**src/rtl/uart_pkg.sv**
```systemverilog
// Shared encodings for the UART transmitter: FSM states, parity modes and
// data-length codes, plus small decode helpers.
package uart_pkg;

  typedef enum logic [2:0] {
    ST_IDLE   = 3'd0,
    ST_START  = 3'd1,
    ST_DATA   = 3'd2,
    ST_PARITY = 3'd3,
    ST_STOP   = 3'd4
  } uart_state_e;

  localparam logic [1:0] PAR_NONE     = 2'b00;
  localparam logic [1:0] PAR_EVEN     = 2'b01;
  localparam logic [1:0] PAR_ODD      = 2'b10;
  localparam logic [1:0] PAR_NONE_ALT = 2'b11;

  localparam logic [1:0] LEN_5 = 2'b00;
  localparam logic [1:0] LEN_6 = 2'b01;
  localparam logic [1:0] LEN_7 = 2'b10;
  localparam logic [1:0] LEN_8 = 2'b11;

  function automatic logic [3:0] data_len(input logic [1:0] code);
    return 4'd5 + {2'b00, code};
  endfunction

  function automatic logic [7:0] len_mask(input logic [1:0] code);
    logic [7:0] m;
    case (code)
      LEN_5:   m = 8'h1F;
      LEN_6:   m = 8'h3F;
      LEN_7:   m = 8'h7F;
      LEN_8:   m = 8'hFF;
      default: m = 8'hFF;
    endcase
    return m;
  endfunction

  function automatic logic parity_on(input logic [1:0] mode);
    logic en;
    case (mode)
      PAR_EVEN, PAR_ODD:      en = 1'b1;
      PAR_NONE, PAR_NONE_ALT: en = 1'b0;
      default:                en = 1'b0;
    endcase
    return en;
  endfunction

endpackage

```
**src/rtl/uart_tx_gen_if.sv**
```systemverilog
// Byte-stream input of the UART transmitter.
interface uart_tx_gen_if;
  // A byte moves on every rising clk edge where s_valid && s_ready; the
  // master holds s_data/s_valid stable until that edge, s_ready never
  // depends combinationally on s_valid.
  logic [7:0] s_data;
  logic       s_valid;
  logic       s_ready;

  modport master (output s_data, output s_valid, input s_ready);
  modport slave  (input s_data, input s_valid, output s_ready);
endinterface

```
**src/rtl/uart_fifo.sv**
```systemverilog
// Power-of-two circular FIFO with first-word fall-through read data.
module uart_fifo #(
  parameter int WIDTH = 8,
  parameter int DEPTH = 16
) (
  input  logic                     clk,
  input  logic                     rst_n,
  input  logic                     push,
  input  logic                     pop,
  input  logic [WIDTH-1:0]         din,
  output logic [WIDTH-1:0]         dout,
  output logic                     full,
  output logic                     empty,
  output logic [$clog2(DEPTH):0]   level
);
  localparam int AW = $clog2(DEPTH);
  localparam int LW = AW + 1;

  logic [WIDTH-1:0] mem_q [DEPTH];
  logic [AW-1:0]    wr_ptr_q, rd_ptr_q;
  logic [LW-1:0]    level_q;
  logic             do_push, do_pop;

  assign do_push = push && !full;
  assign do_pop  = pop && !empty;
  assign full    = (level_q == LW'(DEPTH));
  assign empty   = (level_q == '0);
  assign level   = level_q;
  assign dout    = mem_q[rd_ptr_q];

  always_ff @(posedge clk) begin
    if (do_push) mem_q[wr_ptr_q] <= din;
  end

  always_ff @(posedge clk or negedge rst_n) begin
    if (!rst_n) begin
      wr_ptr_q <= '0;
      rd_ptr_q <= '0;
      level_q  <= '0;
    end else begin
      if (do_push) wr_ptr_q <= wr_ptr_q + 1'b1;
      if (do_pop)  rd_ptr_q <= rd_ptr_q + 1'b1;
      case ({do_push, do_pop})
        2'b10:   level_q <= level_q + 1'b1;
        2'b01:   level_q <= level_q - 1'b1;
        default: level_q <= level_q;
      endcase
    end
  end
endmodule

```
**src/rtl/uart_tx_gen.sv**
```systemverilog
// Buffered UART transmitter: FIFO feeding a frame FSM with per-frame latched
// divisor, length, parity and stop configuration.
module uart_tx_gen
  import uart_pkg::*;
#(
  parameter int CLK_FREQ   = 100_000_000,
  parameter int BAUD       = 115_200,
  parameter int DIV_W      = 16,
  parameter int FIFO_DEPTH = 16
) (
  input  logic                          clk,
  input  logic                          rst_n,
  uart_tx_gen_if.slave                  s,
  input  logic [DIV_W-1:0]              cfg_div,
  input  logic [1:0]                    cfg_bits,
  input  logic [1:0]                    cfg_parity,
  input  logic                          cfg_stop,
  output logic                          txd,
  output logic                          busy,
  output logic                          tx_done,
  output logic [$clog2(FIFO_DEPTH):0]   level,
  output uart_state_e                   state_dbg
);
  localparam int DEF_DIV = CLK_FREQ / BAUD;

  uart_state_e      state_q, state_d;
  logic [DIV_W-1:0] baud_q, baud_d, div_q, div_d, eff_div;
  logic [2:0]       bit_idx_q, bit_idx_d;
  logic [7:0]       data_q, data_d, fifo_dout;
  logic [1:0]       bits_q, bits_d;
  logic             par_en_q, par_en_d, par_odd_q, par_odd_d, stop2_q, stop2_d;
  logic             txd_q, busy_q, done_q;
  logic             line, done, pop, load, fifo_full, fifo_empty;
  logic             bit_end, last_data, last_stop;

  assign s.s_ready = !fifo_full;

  uart_fifo #(.WIDTH(8), .DEPTH(FIFO_DEPTH)) u_fifo (
    .clk   (clk),
    .rst_n (rst_n),
    .push  (s.s_valid),
    .pop   (pop),
    .din   (s.s_data),
    .dout  (fifo_dout),
    .full  (fifo_full),
    .empty (fifo_empty),
    .level (level)
  );

  assign eff_div   = (cfg_div <= DIV_W'(1)) ? DIV_W'(DEF_DIV) : cfg_div;
  assign bit_end   = (baud_q == div_q - DIV_W'(1));
  assign last_data = ({1'b0, bit_idx_q} == data_len(bits_q) - 4'd1);
  assign last_stop = (bit_idx_q[0] == stop2_q);

  always_comb begin
    state_d   = state_q;
    baud_d    = baud_q;
    bit_idx_d = bit_idx_q;
    data_d    = data_q;
    div_d     = div_q;
    bits_d    = bits_q;
    par_en_d  = par_en_q;
    par_odd_d = par_odd_q;
    stop2_d   = stop2_q;
    line      = 1'b1;
    done      = 1'b0;
    load      = 1'b0;
    pop       = 1'b0;
    if (state_q != ST_IDLE) baud_d = bit_end ? '0 : baud_q + 1'b1;
    case (state_q)
      ST_IDLE: if (!fifo_empty) load = 1'b1;
      ST_START: begin
        line = 1'b0;
        if (bit_end) begin
          state_d   = ST_DATA;
          bit_idx_d = '0;
        end
      end
      ST_DATA: begin
        line = data_q[bit_idx_q];
        if (bit_end) begin
          if (last_data) begin
            state_d   = par_en_q ? ST_PARITY : ST_STOP;
            bit_idx_d = '0;
          end else begin
            bit_idx_d = bit_idx_q + 1'b1;
          end
        end
      end
      ST_PARITY: begin
        // data_q is already masked to the frame length, so a full XOR works.
        line = (^data_q) ^ par_odd_q;
        if (bit_end) state_d = ST_STOP;
      end
      ST_STOP: begin
        line = 1'b1;
        if (bit_end) begin
          if (last_stop) begin
            done = 1'b1;
            if (!fifo_empty) load = 1'b1;
            else             state_d = ST_IDLE;
          end else begin
            bit_idx_d = bit_idx_q + 1'b1;
          end
        end
      end
      default: state_d = ST_IDLE;
    endcase
    if (load) begin
      pop       = 1'b1;
      state_d   = ST_START;
      baud_d    = '0;
      data_d    = fifo_dout & len_mask(cfg_bits);
      div_d     = eff_div;
      bits_d    = cfg_bits;
      par_en_d  = parity_on(cfg_parity);
      par_odd_d = (cfg_parity == PAR_ODD);
      stop2_d   = cfg_stop;
    end
  end

  // Line, busy and done are registered together so they stay cycle-aligned.
  always_ff @(posedge clk or negedge rst_n) begin
    if (!rst_n) begin
      state_q   <= ST_IDLE;
      baud_q    <= '0;
      bit_idx_q <= '0;
      data_q    <= '0;
      div_q     <= DIV_W'(DEF_DIV);
      bits_q    <= LEN_8;
      par_en_q  <= 1'b0;
      par_odd_q <= 1'b0;
      stop2_q   <= 1'b0;
      txd_q     <= 1'b1;
      busy_q    <= 1'b0;
      done_q    <= 1'b0;
    end else begin
      state_q   <= state_d;
      baud_q    <= baud_d;
      bit_idx_q <= bit_idx_d;
      data_q    <= data_d;
      div_q     <= div_d;
      bits_q    <= bits_d;
      par_en_q  <= par_en_d;
      par_odd_q <= par_odd_d;
      stop2_q   <= stop2_d;
      txd_q     <= line;
      busy_q    <= (state_q != ST_IDLE);
      done_q    <= done;
    end
  end

  assign txd       = txd_q;
  assign busy      = busy_q;
  assign tx_done   = done_q;
  assign state_dbg = state_q;
endmodule

```
**src/flat_wrapper.sv**
```systemverilog
// flat-port wrapper written by rule: the top's interface ports become plain ports
module uart_tx_gen_flat import uart_pkg::*;
#(
  parameter int CLK_FREQ   = 100_000_000,
  parameter int BAUD       = 115_200,
  parameter int DIV_W      = 16,
  parameter int FIFO_DEPTH = 16
)
  (clk, rst_n, cfg_div, cfg_bits, cfg_parity, cfg_stop, txd, busy, tx_done, level, state_dbg, s_s_data, s_s_valid, s_s_ready);
  uart_tx_gen_if s_i ();
  input  logic clk;
  input  logic rst_n;
  input  logic [DIV_W-1:0] cfg_div;
  input  logic [1:0] cfg_bits;
  input  logic [1:0] cfg_parity;
  input  logic cfg_stop;
  output logic txd;
  output logic busy;
  output logic tx_done;
  output logic [$clog2(FIFO_DEPTH):0] level;
  output uart_state_e state_dbg;
  input wire logic [$bits(s_i.s_data)-1:0] s_s_data;
  input wire logic [$bits(s_i.s_valid)-1:0] s_s_valid;
  output wire logic [$bits(s_i.s_ready)-1:0] s_s_ready;
  assign s_i.s_data = s_s_data;
  assign s_i.s_valid = s_s_valid;
  assign s_s_ready = s_i.s_ready;
  uart_tx_gen #(.CLK_FREQ(CLK_FREQ), .BAUD(BAUD), .DIV_W(DIV_W), .FIFO_DEPTH(FIFO_DEPTH)) u_core (.clk(clk), .rst_n(rst_n), .s(s_i), .cfg_div(cfg_div), .cfg_bits(cfg_bits), .cfg_parity(cfg_parity), .cfg_stop(cfg_stop), .txd(txd), .busy(busy), .tx_done(tx_done), .level(level), .state_dbg(state_dbg));
endmodule
```
**config.mk**
```make
export PLATFORM = asap7
export DESIGN_NAME = uart_tx_gen_flat
export DESIGN_NICKNAME = d
export VERILOG_FILES = /design/src/rtl/uart_pkg.sv /design/src/rtl/uart_tx_gen_if.sv /design/src/rtl/uart_fifo.sv /design/src/rtl/uart_tx_gen.sv /design/src/flat_wrapper.sv
export SDC_FILE = /design/constraint.sdc
export NUM_CORES = 1
export LEC_CHECK = 0
export BUFFER_PORTS_ARGS = -buffer_cell BUFx2_ASAP7_75t_R
export CAP_MARGIN = 20
export CORE_ASPECT_RATIO = 1.5
export CORE_MARGIN = 2.5
export CORE_UTILIZATION = 56
export CORNER = BC
export DETAILED_ROUTE_END_ITERATION = 10
export PLACE_DENSITY = 0.78
export SLEW_MARGIN = 20
export SYNTH_ARGS = -nofsm -noshare
export SYNTH_HDL_FRONTEND = slang
export SYNTH_SLANG_ARGS = --single-unit
```
**constraint.sdc**
```tcl
# times in ps, capacitances in fF
create_clock -name clk -period 320 [get_ports clk]
set_input_delay 64 -clock clk [delete_from_list [all_inputs] [get_ports clk]]
set_output_delay 64 -clock clk [all_outputs]
set_load 5 [all_outputs]
```
==> results of run 1 <==
synthesized netlist by cell type, types with 6 or more instances:
| master | count | share of area, % |
|---|---|---|
| AND2x2 | 62 | 3.7 |
| AND3x1 | 34 | 2.0 |
| AND4x1 | 12 | 0.83 |
| AND5x1 | 7 | 0.55 |
| AO21x1 | 204 | 12 |
| AOI21x1 | 12 | 0.94 |
| BUFx2 | 65 | 3.2 |
| BUFx3 | 7 | 0.41 |
| DFFASRHQNx1 | 67 | 17 |
| DFFHQNx1 | 128 | 25 |
| INVx1 | 82 | 2.4 |
| NAND2x1 | 61 | 3.6 |
| NOR2x1 | 150 | 8.8 |
| OA211x2 | 46 | 3.6 |
| OA21x2 | 36 | 2.5 |
| OAI21x1 | 9 | 0.71 |
| OR2x2 | 26 | 1.5 |
| OR3x1 | 34 | 2.0 |
| OR4x1 | 8 | 0.55 |
| OR5x1 | 6 | 0.47 |
| XNOR2x2 | 33 | 3.6 |
| XOR2x2 | 10 | 1.1 |
final cells by class:
class | count | area [um2]
Clock inverter | 6 | 0.802
Inverter | 82 | 3.59
Fill cell | 1356 | 98.0
Timing Repair Buffer | 87 | 7.19
Clock buffer | 26 | 5.25
Multi-Input combinational cell | 776 | 76.0
Tie cell | 67 | 2.93
Tap cell | 146 | 4.26
Sequential cell | 195 | 62.7
sequential cells by signal, summed over array words and instances, names as in the netlist, 2 cells and up:
register                flops
u_core.u_fifo.rd_ptr_q      4
u_core.state_dbg            3
u_core.baud_q              16
u_core.data_q               8
u_core.u_fifo.wr_ptr_q      4
u_core.div_q               16
u_core.bit_idx_q            3
u_core.bits_q               2
u_core.u_fifo.mem_q       128
u_core.u_fifo.level         5
worst max-delay path, cell delays in order (launching register included):
cell         delay (ps)
DFFASRHQNx1          49
AND4x2               38
NAND3x1              14
AO32x1               25
OR3x1                24
AND5x2               22
AO21x1               25
BUFx10               25
BUFx4f               27
OA211x2              30
AOI21x1               9
metrics by stage:
step           total power [mW]  TNS (ps)  hold slack, ps  area, um2
6_report                   5.63   -0.0269            12.3        163
5_1_grt                    5.81         0            8.03        163
4_1_cts                    5.63         0            10.1        163
3_5_place_dp               4.82     -1.42            40.5        156
3_3_place_gp               4.79         0            40.5        156
2_1_floorplan              4.53     -9.70            38.2        152
logic make-up after synthesis:
logic type | after synthesis | share of synthesized area, %
AOI/OAI and AO/OA | 319 | 20.9
xor gates and xnor gates | 44 | 4.77
adders and majority gates | 1 | 0.138
buffers and inverters | 161 | 6.67
DFF | 195 | 42.3
other | 1 | 0.0295
and+or+nand+nor | 411 | 25.2
final timing paths:
path                                               from                              end  depth (start not counted)
hold / removal                                 cfg_stop       u_core.stop2_q$_DFFE_PN0P_                          2
setup reg to reg            u_core.div_q[0]$_DFFE_PN0P_     u_core.data_q[3]$_DFFE_PN0P_                         10
max in group asynchronous                         rst_n     u_core.div_q[13]$_DFFE_PN0P_                          2
setup / recovery            u_core.div_q[0]$_DFFE_PN0P_     u_core.data_q[3]$_DFFE_PN0P_                         10
min in group asynchronous                         rst_n  u_core.bit_idx_q[0]$_DFFE_PN0P_                          1
hold reg to reg            u_core.par_odd_q$_DFFE_PN0P_     u_core.par_odd_q$_DFFE_PN0P_                          1
routing by layer:
metal	GRT usage (%)	up-vias	part of all wire (%)
M7	0	-	0
M4	1.98	36	8.9
M2	15.7	5367	35
M1	-	3905	-
M3	17.3	475	54
M6	0	0	0
M5	1.59	0	1.8
power by group through the flow:
| stage | Clock [mW] | Combinational (mW) | Sequential [mW] |
|---|---|---|---|
| after detailed placement | 0 | 2.76 | 2.06 |
| after floorplan | 0 | 2.49 | 2.04 |
| final | 0.819 | 2.78 | 2.03 |
| after global routing | 0.850 | 2.90 | 2.06 |
| after global placement | 0 | 2.74 | 2.05 |
| after CTS | 0.824 | 2.77 | 2.03 |
what timing repair did:
item / in CTS / in global routing
endpoints found under the setup margin: 3 / 2
resized for setup: 1 / 2
pin swaps: 0 / 1
gates cloned: 0 / 1
==> key figures, run 1 <==
Floorplan
  • Core Area: around 260 um2
  • Die H: 24.9 um
  • Number of core rows: 73
  • Die width: 18.3 um
  • IO Pins: 44
  • Starting density of the core: 56.9%
  • Die area: approximately 460 um2

Placement
  • GPL Wtd Cong: between 0.5 and 0.6
  • Post-DP HPWL: 2.06 mm
  • Port bufs: 43
  • Dpl cells: around 1400
  • DP Worst Slack: -1.07 ps

Job
  • MaxCap Viol Count: 0

STA
  • # setup viols final: 1
  • Period minus WS final: between 300 and 400 ps
  • Tcrit/Tclk final: 100%
  • Setup Skew: 5.31 ps
  • RSZ-0062 raised after global routing: false
  • Hold Fails Final Rpt: 0
  • Highest Clock Rate: around 3100 MHz
  • Slew HR: 59.0%
  • Slew @ Worst Pin: between 100 and 150 ps
  • Setup ws final: -0.0269 ps
  • Final-report max-slew violation count: 0

Pwr
  • Int Pwr: 3.68 mW
  • Net Switching: 1.94 mW
  • VDD IR max: 10100 uV
  • Combinational Power Share: 49.3%
  • Power Density: 34600 mW/mm2
  • Sw frac: 34.6%
  • Leak: 94.6 nW
  • Clk pwr share: 14.5%
  • Sequential share of power: 36.1%

Run status
  • Status: finished, violations left
  • Failing checks: setup timing

Setup path
  • Worst EP arrival: 369 ps
  • Startpoint class of the critical path: register
  • R2R setup slack: -0.03 ps
  • Worst Setup Path Type: register to register
  • Crit-path max FO: 38
  • Crit end category: register
  • Worst endpoint required time: 369 ps

Clocking
  • CTS Sinks: 195
  • Root Buffer: BUFx4
  • Post-CTS Setup Bufs: 0
  • Deepest clock path buffer count: 2
  • Clk pin slew, worst setup/hold paths: around 14 ps
  • CTS tree: built
  • Clk Latency, worst-skew pair: about 65 ps
  • Cts hold-fix bufs: 0
  • Cts bufs inserted: 17
  • CTS H-tree lvls: 4

Synth
  • Register bit count reported by yosys: 195
  • Yosys warning count: 1
  • FFs w/ async S/R, synth: 34.4%
  • Mapped Cells: between 1000 and 1500
  • Netlist cell types: 37
  • Synth Area per Inst: 0.131 um2
  • Syn Std Cell Area: 148 um2
  • Top FF cell, synth: DFFHQNx1
  • Sequential-to-total area share from yosys stat: 42.3%

Detailed routing
  • Routed wl M3: around 1.5 mm
  • WL M2: approximately 1.0 mm
  • Routed len/inst: 2.07 um
  • Vias per cell: 7.06
  • M4 wire len: 255 um
  • DRC: 0
  • DRC violation total after the first TritonRoute iteration: about 270
  • Routed wire length: around 2.9 mm
  • Via count: 9783
  • Post-route antenna net violation count: 0
  • DR pass1 iterations: 4

Global route
  • Gr usage total: 7.61%
  • Total congestion overflow: 0
  • First-pass GRT wire length: 4.54 mm
  • Largest net degree at the start of global routing: 69
  • Vias in the first global route: 9057

Finish
  • Post-layout util: between 60 and 70%
  • Commonest non-fill, non-tap cell in the layout: AO21x1
  • Share of layout cells above drive strength 1: 27.5%
  • Number of antenna diodes: 0
  • Finished Layout Cells: 1385
  • Most frequent cells in the layout: AO21x1, NOR2x1, DFFHQNx1
  • Layout Nets: 1259
  • Area grow syn2layout: 9.72%

Worst hold path
  • Hold crit path type: primary input to register
No activity file was read; power rests on OpenSTA's default activity.
==> inputs of run 2 (changes only) <==
clock period = 285 ps   (was 320 ps; I/O delays follow)
==> run 2 against run 1 <==
  * The flow still finishes with violations (setup timing)
  * Power grew 12%
  * Clock-buffer cell count shrank 1
  * Sequential share of layout area shrank 0.71 points
  * Sequential power grew 12%
  * First-iteration DRC count shrank 27%
  * Combinational power grew 16%
  * Final cell count grew 2.7%
  * Wire length grew 0.73%
  * Critical endpoint unchanged
==> key figures, run 2 (synthesis gave the netlist of run 1 again) <==
STA
  • Setup Skew: 4.41 ps (-0.894 ps)
  • Highest Clock Rate: 3360 MHz (+7.5%)
  • RSZ-0062 raised after global routing: true
  • Setup TNS: -125 ps (-125 ps)
  • Slew @ Worst Pin: 125 ps (-6.67 ps)
  • Tcrit/Tclk final: 104% (+4.5 points)
  • Slew HR: 61.0% (+2.1 points)
  • Final-report max-slew violation count: 0 (unchanged)
  • Period minus WS final: 298 ps (-22.3 ps)
  • Setup ws final: -12.7 ps (-12.7 ps)
  • Hold Fails Final Rpt: 0 (unchanged)
  • # setup viols final: 20 (+19)
  • Hold Slack: 4.60 ps (-7.67 ps)

Placement
  • GPL Wtd Cong: 0.605 (+2.5%)
  • Dpl cells: 1386 (+2.5%)
  • Port bufs: 43 (unchanged)
  • Post-DP Area: 160 um2 (+2.0%)
  • Post-DP HPWL: 2.08 mm (+1.2%)

Detailed routing
  • Vias per cell: 7.02 (-0.66%)
  • DRC violation total after the first TritonRoute iteration: 194 (-27%)
  • DRC: 0 (unchanged)
  • Via count: 9985 (+2.1%)
  • Routed wl M3: 1.55 mm (-0.19%)
  • M4 wire len: 211 um (-17%)
  • DR pass1 iterations: 3 (-1)
  • WL M2: 1.05 mm (+3.6%)
  • Post-route antenna net violation count: 0 (unchanged)
  • Routed wire length: 2.89 mm (+0.73%)
  • Routed len/inst: 2.03 um (-2.0%)

Setup path
  • Crit-path max FO: 11 (-71%)
  • Worst EP arrival: 347 ps (-22 ps)
  • Startpoint class of the critical path: register
  • Worst Setup Path Type: register to register
  • Worst endpoint required time: 334 ps (-35 ps)
  • Crit end category: register

Finish
  • Largest register FFs: 128 (unchanged)
  • Layout Nets: 1298 (+3.1%)
  • Share of layout cells above drive strength 1: 30.1% (+2.5 points)
  • Biggest register: u_core.u_fifo.mem_q
  • Final instance area: 166 um2 (+1.9%)
  • # fillers: 1384 (+2.1%)
  • Area grow syn2layout: 11.8%
  • Commonest non-fill, non-tap cell in the layout: AO21x1
  • Top flop regs: u_core.u_fifo.mem_q x128, u_core.baud_q x16, u_core.div_q x16
  • Most frequent cells in the layout: AO21x1, NOR2x1, DFFHQNx1
  • Number of antenna diodes: 0 (unchanged)
  • Finished Layout Cells: 1423 (+2.7%)

Clocking
  • Cts bufs inserted: 17 (unchanged)
  • Deepest clock path buffer count: 2 (unchanged)
  • CTS tree: built
  • CTS Sinks: 195 (unchanged)
  • Cts hold-fix bufs: 0 (unchanged)
  • Clk Latency, worst-skew pair: 65 ps (about the same)
  • Clk pin slew, worst setup/hold paths: 14 ps (about the same)
  • Root Buffer: BUFx4
  • CTS H-tree lvls: 4 (unchanged)

Floorplan
  • Die H: 24.9 um (unchanged)
  • Starting density of the core: 56.9% (unchanged)
  • Die area: 456 um2 (unchanged)
  • Core Area: 261 um2 (unchanged)
  • Die width: 18.3 um (unchanged)
  • Number of core rows: 73 (unchanged)
  • IO Pins: 44 (unchanged)

Pwr
  • Clk pwr share: 13.0% (-1.5 points)
  • Leak: 98.7 nW (+4.3%)
  • Sw frac: 34.8% (+0.26 points)
  • Net Switching: 2.20 mW (+13%)
  • Power Density: 38200 mW/mm2 (+10%)
  • Total chip power: 6.33 mW (+12%)
  • Combinational Power Share: 51.0% (+1.7 points)
  • Sequential share of power: 36.0% (about the same)
  • Int Pwr: 4.12 mW (+12%)
  • VDD IR max: 10100 uV (-0.75%)

Worst hold path
  • Hold crit path type: primary input to asynchronous set/reset pin

Global route
  • Total congestion overflow: 0 (unchanged)
  • Largest net degree at the start of global routing: 59 (-14%)
  • Vias in the first global route: 9217 (+1.8%)
  • First-pass GRT wire length: 4.55 mm (+0.22%)
  • Gr usage total: 7.63% (+0.012 points)

Run status
  • Status: finished, violations left
  • Failing checks: setup timing

Job
  • MaxCap Viol Count: 0 (unchanged)
## run 2: changes by cell type in the layout (fill, tap and decap cells not counted), moves of 2 or more
cell    previous run  this run
BUFx12             2         0
BUFx2             44        46
BUFx6f             1         8
AO21x2             0         2
BUFx3             41        75
AO21x1           204       202
## run 2: final cells by class
| cell class | instances | area [um2] | share of cell area [%] |
|---|---|---|---|
| well taps | 146 | 4.26 | 2.57 |
| tie cells | 67 | 2.93 | 1.77 |
| flip-flops and latches | 195 | 62.7 | 37.8 |
| multi-input cells | 775 | 76.3 | 46.0 |
| repair buffers | 127 | 11.0 | 6.62 |
| clock buffers | 25 | 4.49 | 2.71 |
| inverters | 82 | 3.59 | 2.16 |
| clock inverters | 6 | 0.554 | 0.334 |
## run 2: metrics by stage
step	util [%]	worst slack, ps
final	63.6	-12.7
after global placement	61.2	-14.7
after global routing	63.6	-18.1
after detailed placement	61.2	-17.6
after floorplan	-	-44.7
after CTS	63.4	-12.4
## run 2: what timing repair did
action | 4_1_cts | 5_1_grt
gates cloned | 1 | 0
endpoints found under the setup margin | 33 | 44
pin swaps | 16 | 29
resized for setup | 4 | 8
setup buffers | 3 | 3
## run 2: path summary, 6_finish.rpt
check | end | start | cells after the start | slack, ps
max | u_core.data_q[3]$_DFFE_PN0P_ | u_core.div_q[0]$_DFFE_PN0P_ | 11 | -13
min | u_core.state_dbg[2]$_DFFE_PN0P_ | rst_n | 1 | 5
max reg2reg | u_core.data_q[3]$_DFFE_PN0P_ | u_core.div_q[0]$_DFFE_PN0P_ | 11 | -13
min reg2reg | u_core.par_odd_q$_DFFE_PN0P_ | u_core.par_odd_q$_DFFE_PN0P_ | 1 | 42
max in group asynchronous | u_core.baud_q[10]$_DFFE_PN0P_ | rst_n | 2 | 199
min in group clk | u_core.div_q[13]$_DFFE_PN0P_ | cfg_div[13] | 2 | 5
## run 2: layer usage
metal  vias up  global-route usage, %  part of all wire [%]
M7           -                      0                     0
M6           0                      0                     0
M5           0                   2.23                   2.9
M4          62                   1.81                   7.3
M3         446                   17.2                    54
M2        5498                   15.5                    36
M1        3979                      -                     -
## run 2: power by group through the flow
stage / registers, mW / logic, mW / clock network (mW)
2_1_floorplan: 2.29 / 2.80 / 0
3_3_place_gp: 2.30 / 3.15 / 0
3_5_place_dp: 2.31 / 3.17 / 0
4_1_cts: 2.28 / 3.20 / 0.828
5_1_grt: 2.31 / 3.36 / 0.856
6_report: 2.28 / 3.23 / 0.821
## run 2: critical path, cell delays in order, from the launching register on
cell         delay (ps)
DFFASRHQNx1          44
AND4x1               30
BUFx6f               17
NAND2x1              10
OA211x2              23
OR3x2                26
AND5x2               21
AO21x2               22
BUFx3                19
BUFx3                21
OA211x2              33
AOI21x1               9
